File: src/rtl/counter_monitor_pkg.sv
// counter_monitor_pkg: shared state encoding and default sizes for the counter sequence monitor
package counter_monitor_pkg;
  typedef enum logic [1:0] {IDLE, ACQUIRE, LOCKED, FAULT} state_t;
  localparam int LOCK_CNT_DEF = 3;
  localparam int STAT_W_DEF = 8;
  localparam int CNT_W = 3;
endpackage

File: src/rtl/sat_counter.sv
// sat_counter: saturating up-counter with synchronous clear
module sat_counter #(
  parameter int W = 8
) (
  input  logic         clk,
  input  logic         rst_n,
  input  logic         inc,
  input  logic         clr,
  output logic [W-1:0] value
);
  // clear wins over an increment; counting stops at all ones
  always_ff @(posedge clk or negedge rst_n)
    if (!rst_n) value <= '0;
    else if (clr) value <= '0;
    else if (inc && value != '1) value <= value + W'(1);
endmodule

File: src/rtl/counter_sequence_monitor.sv
// counter_sequence_monitor: checks a 3-bit counter bus for +1 steps and keeps fault/wrap statistics
module counter_sequence_monitor
  import counter_monitor_pkg::*;
#(
  parameter int LOCK_CNT = LOCK_CNT_DEF,
  parameter int STAT_W = STAT_W_DEF
) (
  input  logic              input_clock1_1,
  input  logic              input_reset_n,
  input  logic [CNT_W-1:0]  count_in,
  input  logic              clear_i,
  output logic              locked_o,
  output logic              error_sticky_o,
  output logic [STAT_W-1:0] err_count_o,
  output logic [STAT_W-1:0] wrap_count_o,
  output logic [CNT_W-1:0]  last_value_o
);
  localparam logic [CNT_W-1:0] LOCK_V = CNT_W'(LOCK_CNT);
  state_t state, state_n;
  logic [CNT_W-1:0] run, run_n;
  logic step_ok, fault, wrap;
  assign step_ok = count_in == last_value_o + CNT_W'(1);
  // next state: acquire a run of good steps, lock, and drop to a one-cycle fault on any bad step
  always_comb begin
    state_n = state;
    run_n = run;
    fault = 1'b0;
    wrap = 1'b0;
    case (state)
      IDLE: begin
        state_n = ACQUIRE;
        run_n = '0;
      end
      ACQUIRE: begin
        run_n = step_ok ? run + CNT_W'(1) : '0;
        state_n = step_ok && run + CNT_W'(1) == LOCK_V ? LOCKED : ACQUIRE;
      end
      LOCKED: begin
        fault = !step_ok;
        wrap = step_ok && last_value_o == 3'd7 && count_in == 3'd0;
        state_n = step_ok ? LOCKED : FAULT;
      end
      FAULT: begin
        state_n = ACQUIRE;
        run_n = '0;
      end
    endcase
  end
  // state, run, previous sample, registered lock flag and sticky error
  always_ff @(posedge input_clock1_1 or negedge input_reset_n)
    if (!input_reset_n) begin
      state <= IDLE;
      run <= '0;
      last_value_o <= '0;
      locked_o <= 1'b0;
      error_sticky_o <= 1'b0;
    end else begin
      state <= state_n;
      run <= run_n;
      last_value_o <= count_in;
      locked_o <= state_n == LOCKED;
      error_sticky_o <= clear_i ? 1'b0 : error_sticky_o | fault;
    end
  sat_counter #(.W(STAT_W)) u_err (
    .clk(input_clock1_1), .rst_n(input_reset_n), .inc(fault), .clr(clear_i), .value(err_count_o)
  );
  sat_counter #(.W(STAT_W)) u_wrap (
    .clk(input_clock1_1), .rst_n(input_reset_n), .inc(wrap), .clr(clear_i), .value(wrap_count_o)
  );
endmodule

File: config.mk
export PLATFORM = ihp-sg13g2
export DESIGN_NAME = counter_sequence_monitor
export DESIGN_NICKNAME = d
export VERILOG_FILES = /design/src/rtl/counter_monitor_pkg.sv /design/src/rtl/sat_counter.sv /design/src/rtl/counter_sequence_monitor.sv
export SDC_FILE = /design/constraint.sdc
export NUM_CORES = 1
export LEC_CHECK = 0
export ABC_CLOCK_PERIOD_IN_PS = 1600
export BUFFER_PORTS_ARGS = -buffer_cell sg13g2_buf_2
export CAP_MARGIN = 10
export CORE_UTILIZATION = 39
export CTS_BUF_LIST = sg13g2_buf_8
export DETAILED_ROUTE_END_ITERATION = 8
export PLACE_DENSITY_LB_ADDON = 0.1
export SLEW_MARGIN = 20
export SYNTH_ARGS = -nofsm -noshare
export SYNTH_HDL_FRONTEND = slang
export SYNTH_SLANG_ARGS = --single-unit
File: constraint.sdc
create_clock -name input_clock1_1 -period 1.6 [get_ports input_clock1_1]
set_input_delay 0.24 -clock input_clock1_1 [delete_from_list [all_inputs] [get_ports input_clock1_1]]
set_output_delay 0.24 -clock input_clock1_1 [all_outputs]
set_load 0.02 [all_outputs]
==> results of run 1 <==
synth_stat cells (all sizes together):
master / number
xnor2: 1
nor4: 4
o21ai: 5
mux2: 3
nor2: 14
xor2: 7
a21o: 5
nand4: 6
inv: 10
nand2: 6
a21oi: 10
and4: 2
nor3: 5
nand3b: 2
nand2b: 7
nor2b: 5
and2: 4
or2: 1
nand3: 9
and3: 1
a221oi: 1
buf: 4
dfrbpq: 26
layer usage:
| layer | share of wire [%] | routed length [um] | GRT usage (%) | up-vias |
|---|---|---|---|---|
| Metal3 | 41 | 1670 | 6.76 | 8 |
| Metal2 | 58 | 2320 | 12.6 | 491 |
| Metal1 | - | - | - | 575 |
| Metal5 | 0 | 0 | 0 | - |
| Metal4 | 0.97 | 39 | 0 | 0 |
critical path, cell delays in order (launching register included):
cell and delay [ns]:
dfrbpq_1 0.20, xor2_1 0.16, nor2_1 0.06, a221oi_1 0.35, buf_1 0.24, nand3_1 0.12, a21oi_1 0.11
stage by stage:
stage | worst slack (ns) | power, mW
2_1_floorplan | 0.451 | 0.915
3_3_place_gp | 0.215 | 0.938
3_5_place_dp | 0.147 | 0.939
4_1_cts | 0.217 | 1.33
5_1_grt | 0.117 | 1.36
6_report | 0.223 | 1.32
report_power, final:
group	total (mW)	switching (mW)	internal [mW]
combinational	0.0469	0.0300	0.0170
clock	0.392	0.157	0.235
sequential	0.883	0.00387	0.880
total	1.32	0.191	1.13
final cells by class:
type / count / area, um2 / share of cell area, %
clock inverters: 2 / 10.9 / 0.392
flip-flops and latches: 26 / 1270 / 45.8
clock buffers: 5 / 118 / 4.24
inverters: 10 / 54.4 / 1.96
multi-input cells: 98 / 1010 / 36.5
repair buffers: 36 / 308 / 11.1
logic make-up after synthesis:
kind of cell | count (synthesis) | synth area share (%)
XOR/XNOR | 8 | 4.89
buffers and inverters | 14 | 3.67
AND/OR/NAND/NOR | 66 | 26.5
AO/OA/AOI/OAI | 21 | 9.01
multiplexers | 3 | 2.29
flip-flops | 26 | 53.6
state kept, by name, indices dropped and copies added (netlist names):
register and count:
u_wrap.value 8, error_sticky_o 1, state 2, locked_o 1, run 3, u_err.value 8
last_value_o 3
worst max path at each step:
stage,from,end,cells after the start
global placement,count_in[2],u_err.value[5],7
finish,last_value_o[2],u_err.value[6],6
global route,last_value_o[2],u_err.value[6],6
floorplan,u_err.value[1],u_err.value[1],5
detailed placement,count_in[2],u_err.value[6],7
CTS,last_value_o[2],u_err.value[6],6
==> results_dict.tcl, run 1 <==
set metrics [dict create \
    status "finished clean" \
    via_count 1074 \
    hold_start "count_in[2]" \
    grt_pass1_vias 1074 \
    grt_usage_pct 4.66 \
    grt_pass1_wl_um 6560 \
    fin_setup_tns_ns 0 \
    synth_cell_types 26 \
    r2r_slack_ns 0.22 \
    synth_area_per_cell_um2 17.2 \
    syn_nets 144 \
    critPathKind "flop to flop" \
    synthCells 138 \
    cts.htree.levels 2 \
    ioPinCount 27 \
    fin_util_pct 47.3 \
    max-slew-margin-rel_pct 84.8 \
    clk_pin_slew_ns 0.03 \
    cts_buffers 5 \
    holdPathStages 1 \
    holdWs_ns 0.201 \
    clockBufferDepth 2 \
    drv_fanout 0 \
    critical_path_required_ns 1.61 \
    vias_per_cell 6.07 \
    cts_tree "built" \
    routed_wl_um 4020 \
    ir_worst_vdd_mv 2.28 \
    die_area_um2 12800 \
    gp_congestion 0.467 \
    r2r-end "u_err.value[6]" \
    finalHoldViolCount 0 \
    start_util_pct 40.4 \
    fillCellCount 354 \
    syn_area_um2 2380 \
    cts.sinks 26 \
    dp_hpwl_um 3090 \
    numPortBuffers 26 \
    layout_common_cells "dfrbpq_1, buf_2, nor2_1" \
    antenna_cells 0 \
    setup_viol 0 \
    drt-initial-drc-count 54 \
    cts_root_buffer "buf_8" \
    r2r-start "last_value_o[2]" \
    overflow 0 \
    area_delta_synth_final_pct 17.0 \
    drive_gt1_share_pct 19.2 \
    arrival_ns 1.38 \
    cts-resized-gates 0 \
    power_density_nw_per_um2 476 \
    worstSkewPairLatency_ns 0.14 \
    die_h_um 113 \
    postCtsSetupRepairBufs 0 \
    dp.cells 170 \
    tap_cells 0 \
    drtAntennaViolNets 0 \
    finalCriticalPeriod_ns 1.38 \
    wl_per_cell_um 22.7 \
    worst_pin_slew_ns 0.382 \
    crit_path_end_kind "flop" \
    drc_errors 0 \
    core-area_um2 5880 \
    fmax_ghz 0.726 \
    worst_hold_path.endpoint "last_value_o[2]" \
    place_area_um2 2650 \
    hold_buffers 0 \
    finalMaxSlewViolations 0 \
    num_rows 20 \
    crit_fanout 8 \
    grt_setup_unrepaired "no" \
    grt_max_degree 9 \
    ys_warn_count 1 \
    fin_area_um2 2780 \
    fp.dieW_um 113 \
    skew_ns 0.00205 \
    hold_class "primary input to flop" \
    layout.nets 183 \
    dr.pass1.iters 4 \
    power.leakage_nw 205 \
    worst_setup_path_start_kind "flop" \
    antenna_found_initial 0 \
    post-route-period-util_pct 86.0 \
    synth_top_area_cell "dfrbpq_1" \
    rr_worst_depth 6 \
    synthTopCellsByArea "dfrbpq_1, nor2_1, xor2_1" \
    ys_seq_area_share_pct 53.6 \
    synth-seq-cells 26 \
    fin_cells 177 \
    synth_top_area_share_pct 53.6 \
    drv_cap 0 \
]
Power figures use the tool's default switching activity.
==> inputs of run 2 (changes only) <==
- SYNTH_HIERARCHICAL: default -> 1
==> run 2 against run 1 <==
Effect of this change:
- highest routed layer unchanged
- cell count is 1.1% lower
- critical path type unchanged
- clock-buffer cell count stayed put
- clock skew is 0.0012 ns lower
- register-to-register slack worse by 0.08 ns
- non-clock buffer count is 1 lower
- largest cell class unchanged
==> results_dict.tcl, run 2 <==
set metrics [dict create \
    synthFlopType "dfrbpq_1" \
    hold_start "count_in[0]" \
    p_int_mw 1.15 \
    clk_pin_slew_ns 0.03 \
    dp_slack_ns 0.0478 \
    worst_setup_path_start_kind "flop" \
    syn_nets 139 \
    status "finished clean" \
    dp.cells 168 \
    cts-resized-gates 0 \
    grt_setup_unrepaired "no" \
    antenna_found_initial 0 \
    place_area_um2 2590 \
    fin_util_pct 49.9 \
    metal2Wirelength_um 2130 \
    synth_common_cells "dfrbpq_1, nor2_1, nand2_1" \
    cts_tree "built" \
    die_area_um2 12400 \
    start_util_pct 42.0 \
    cts.sinks 26 \
    clockBufferDepth 2 \
    tap_cells 0 \
    die_h_um 112 \
    holdWs_ns 0.200 \
    ioPinCount 27 \
    synth_area_per_cell_um2 17.2 \
    r2r-start "last_value_o[1]" \
    wl_metal4_um 61 \
    power.share.combinational_pct 4.6 \
    crit_path_start "last_value_o[1]" \
    holdPathStages 1 \
    critPathKind "flop to flop" \
    synth_top_area_cell "dfrbpq_1" \
    hold_class "primary input to flop" \
    dr_wl_metal3_um 1710 \
    ir_worst_vdd_mv 3.67 \
    p_clk_share_pct 29.1 \
    finalMaxSlewViolations 0 \
    power_density_nw_per_um2 500 \
    hold_buffers 0 \
    fin_cells 175 \
    fin_area_um2 2720 \
    synth_top_area_share_pct 55.7 \
    yosysMostFrequentCell "dfrbpq_1" \
    postCtsSetupRepairBufs 0 \
    finalHoldViolCount 0 \
    rr_worst_depth 9 \
    max-slew-margin-rel_pct 91.7 \
    wl_per_cell_um 22.3 \
    layout.nets 181 \
    layout_common_cells "dfrbpq_1, buf_2, nor2_1" \
    dp_hpwl_um 3080 \
    fin_setup_tns_ns 0 \
    antenna_cells 0 \
    cts.htree.levels 2 \
    syn_area_um2 2290 \
    largestRegisters "u_err/value (8), u_wrap/value (8)" \
    grt_pass1_vias 1080 \
    cts_buffers 5 \
    power.leakage_nw 182 \
    grt_usage_pct 4.70 \
    crit_path_end_kind "flop" \
    crit_fanout 4 \
    drive_gt1_share_pct 20.6 \
    setup_ws_ns 0.142 \
    worstSkewPairLatency_ns 0.14 \
    grt_pass1_wl_um 6460 \
    num_rows 19 \
    post-route-period-util_pct 91.1 \
    synthCells 133 \
    cts_root_buffer "buf_8" \
    skew_ns 0.000862 \
    drv_fanout 0 \
    via_count 1042 \
    finalCriticalPeriod_ns 1.46 \
    fp.dieW_um 112 \
    synthTopCellsByArea "dfrbpq_1, nor2_1, nand2_1" \
    drc_errors 0 \
    area_delta_synth_final_pct 18.8 \
    swShare_pct 15.2 \
    overflow 0 \
    p_switching_mw 0.206 \
    gp_congestion 0.478 \
    ys_seq_area_share_pct 55.7 \
    power.total_mw 1.36 \
    synth-seq-cells 26 \
    dr.pass1.iters 4 \
    ys_warn_count 5 \
    grt_max_degree 8 \
    critical_path_required_ns 1.61 \
    drv_cap 0 \
    drtAntennaViolNets 0 \
    sequentialPowerShare_pct 66.3 \
    synth_cell_types 22 \
    core-area_um2 5450 \
    arrival_ns 1.47 \
    drt-initial-drc-count 25 \
    vias_per_cell 5.95 \
    fmax_ghz 0.686 \
    routed_wl_um 3900 \
    setup_viol 0 \
    numPortBuffers 26 \
    worst_pin_slew_ns 0.207 \
]
run 2: changes by cell type in the layout (fill, tap and decap cells not counted), moves of 3 or more:
| cell | before | now |
|---|---|---|
| nand3_1 | 9 | 4 |
| nor2_1 | 14 | 18 |
| xnor2_1 | 1 | 5 |
| nand4_1 | 6 | 2 |
| nand2b_1 | 6 | 3 |
| nand2_1 | 6 | 15 |
| o21ai_1 | 5 | 8 |
| xor2_1 | 7 | 2 |
| a21o_1 | 5 | 0 |
| inv_1 | 12 | 8 |
run 2: worst paths after layout:
check	to	slack, ns
max	u_wrap/value[6]	0.14
min	last_value_o[0]	0.20
min reg2reg	error_sticky_o	0.30
min in group asynchronous	u_wrap/value[4]	0.29
max reg2reg	u_wrap/value[6]	0.14
max in group asynchronous	run[0]	1.05
run 2: kinds of logic after synthesis:
group	Yosys count	share of synthesized area, %
AO/OA/AOI/OAI	21	9.05
multiplexers	4	3.17
flip-flops	26	55.7
buffers and inverters	6	1.43
XOR/XNOR	7	4.44
AND/OR/NAND/NOR	69	26.2
run 2: power by group through the flow:
stage | clock network [mW] | logic (mW) | registers (mW)
after floorplan | 0 | 0.0309 | 0.910
after global placement | 0 | 0.0616 | 0.909
after detailed placement | 0 | 0.0625 | 0.909
after CTS | 0.408 | 0.0627 | 0.901
after global routing | 0.432 | 0.0681 | 0.902
final | 0.396 | 0.0622 | 0.901
run 2: per-layer routing:
layer | global-route usage [%] | share of wire, %
Metal2 | 12.3 | 55
Metal3 | 7.16 | 44
Metal5 | 0 | 0
Metal4 | 0 | 1.6
run 2: cell type report:
class / instances / area [um2]
multi-input combinational: 101 / 980
inverter: 6 / 32.7
clock inverter: 2 / 10.9
sequential: 26 / 1270
timing repair buffer: 35 / 301
clock buffer: 5 / 118
fill: 324 / 2730
run 2: critical path, cell delays in order, from the launching register on:
cell	delay (ns)
dfrbpq_1	0.22
xnor2_1	0.11
a221oi_1	0.12
nor2_1	0.12
and4_1	0.21
nand4_1	0.18
buf_1	0.13
nor2_1	0.09
nor2_1	0.05
nor3_1	0.09
==> inputs of run 3 (changes only) <==
- ABC_AREA: default -> 1
- ABC_CLOCK_PERIOD_IN_PS: 1600 -> default
- SETUP_SLACK_MARGIN: default -> 0.2
==> run 3 against run 2 <==
Effect of this change:
- total power decreased by 2.4%
- register-to-register slack improved by 0.18 ns
- critical path depth increased by 2
- clock-buffer cell count unchanged
- sequential share of layout area decreased by 4.4 points
- largest cell class unchanged
- largest power group unchanged
- via count increased by 22%
- highest routed layer unchanged
- global-route usage decreased by 0.071 points
- die area increased by 7.5%
- flip-flop and latch count unchanged
- sequential power decreased by 2%
- fmax increased by 14%
==> results_dict.tcl, run 3 <==
set metrics [dict create \
    dr_wl_metal3_um 1960 \
    fp.dieW_um 116 \
    ys_seq_area_share_pct 50.2 \
    die_area_um2 13400 \
    power.leakage_nw 201 \
    wl_per_cell_um 19.9 \
    dr.pass1.iters 4 \
    tap_cells 0 \
    via_count 1274 \
    synth_area_per_cell_um2 14.0 \
    post-route-period-util_pct 79.8 \
    gp_congestion 0.484 \
    grt_setup_unrepaired "no" \
    routed_wl_um 4530 \
    critical_path_required_ns 1.62 \
    finalMaxSlewViolations 0 \
    die_h_um 116 \
    syn_area_um2 2540 \
    layout_common_cells "nand2_1, inv_1, buf_2" \
    ioPinCount 27 \
    synth_top_area_cell "dfrbpq_1" \
    clk_pin_slew_ns 0.03 \
    fillCellCount 373 \
    routed.top_layer "Metal4" \
    syn_nets 187 \
    antenna_cells 0 \
    wl_metal4_um 91 \
    cts_root_buffer "buf_8" \
    setup_viol 0 \
    status "finished clean" \
    final_common_cell "nand2_1" \
    dp_hpwl_um 3440 \
    largestRegisters "u_err/value (8), u_wrap/value (8)" \
    grt_pass1_vias 1220 \
    place_area_um2 2800 \
    holdWs_ns 0.191 \
    start_util_pct 41.9 \
    vias_per_cell 5.61 \
    grt_usage_pct 4.62 \
    holdPathStages 1 \
    cts.sinks 26 \
    dp.cells 211 \
    crit_path_end_kind "flop" \
    finalCriticalPeriod_ns 1.28 \
    worst_pin_slew_ns 0.239 \
    arrival_ns 1.30 \
    metal2Wirelength_um 2470 \
    core-area_um2 6060 \
    yosysMostFrequentCell "nand2_1" \
    drive_gt1_share_pct 17.6 \
    grt_max_degree 9 \
    numPortBuffers 26 \
    synthFlopType "dfrbpq_1" \
    clockBufferDepth 2 \
    skew_ns 0.00276 \
    grt_pass1_wl_um 7040 \
    synth_top_area_share_pct 50.2 \
    power_density_nw_per_um2 442 \
    fin_setup_tns_ns 0 \
    ir_worst_vdd_mv 3.79 \
    area_delta_synth_final_pct 18.2 \
    synthCells 181 \
    hold_class "primary input to flop" \
    overflow 0 \
    drt-initial-drc-count 81 \
    finalHoldViolCount 0 \
    crit_fanout 7 \
    worstSkewPairLatency_ns 0.14 \
    max-slew-margin-rel_pct 90.5 \
    antenna_found_initial 0 \
    cts_buffers 5 \
    fin_cells 227 \
    synth-seq-cells 26 \
    layout.nets 233 \
    drv_cap 0 \
    synthTopCellsByArea "dfrbpq_1, nand2_1, nand3_1" \
    cts.htree.levels 2 \
    drtAntennaViolNets 0 \
    critPathKind "flop to flop" \
    synth_common_cells "nand2_1, inv_1, dfrbpq_1" \
    drv_fanout 0 \
    fin_area_um2 3000 \
    num_rows 20 \
    fmax_ghz 0.783 \
    drc_errors 0 \
    ys_warn_count 5 \
    synth_cell_types 14 \
    cts_tree "built" \
    worst_setup_path_start_kind "flop" \
    rr_worst_depth 11 \
]
-- run 3: cell type report --
type,count,area [um2],share of cell area (%)
multi-input combinational,124,1090,36.4
clock buffer,5,118,3.93
sequential,26,1270,42.5
timing repair buffer,41,347,11.6
inverter,29,158,5.26
clock inverter,2,10.9,0.363
-- run 3: path summary, 6_finish.rpt --
path | startpoint | end | slack (ns)
max in group asynchronous | input_reset_n | u_err/value[5] | 0.98
min in group asynchronous | input_reset_n | state[0] | 0.31
hold / removal | count_in[0] | last_value_o[0] | 0.19
hold reg to reg | error_sticky_o | error_sticky_o | 0.30
setup / recovery | last_value_o[0] | u_err/value[5] | 0.32
setup reg to reg | last_value_o[0] | u_err/value[5] | 0.32
-- run 3: critical path, cell delays in order (launching register included) --
cell and delay [ns]:
dfrbpq_1 0.23, nand3_1 0.13, buf_1 0.10, nand3_1 0.04, nand2_1 0.07, nand2_1 0.04, nand2_1 0.08, inv_1 0.14
nand2_2 0.15, nand2_2 0.08, nand2_1 0.06, nand2_1 0.04
-- run 3: timing repair --
action | in CTS | in global routing
setup buffers | 0 | 9
hold buffers | 0 | 0
setup endpoints to repair | 0 | 12
gates resized for setup | 0 | 1
hold endpoints to repair | 0 | 0
-- run 3: per-layer routing --
metal   vias up  GRT usage (%)
Metal5        -              0
Metal4        0              0
Metal3       24           7.52
Metal2      554           11.5
Metal1      696              -
-- run 3: logic make-up (layout without fill, tap and decap cells) --
group	after synthesis	count (layout)	synth area share, %
and+or+nand+nor	104	104	34.7
buffers and inverters	31	77	6.93
DFF	26	26	50.2
AOI/OAI and AO/OA	15	15	5.36
xor gates and xnor gates	5	5	2.86
-- run 3: report_power, final --
part / switching, mW / internal, mW
clock network: 0.156 / 0.235
logic: 0.0351 / 0.0162
registers: 0.00515 / 0.879
total: 0.196 / 1.13
-- run 3: per-stage QoR --
stage	power (mW)	worst slack, ns	util, %
2_1_floorplan	0.917	0.338	-
3_3_place_gp	0.941	0.217	46.2
3_5_place_dp	0.943	0.183	46.2
4_1_cts	1.34	0.227	48.3
5_1_grt	1.37	0.171	49.5
6_report	1.33	0.324	49.5
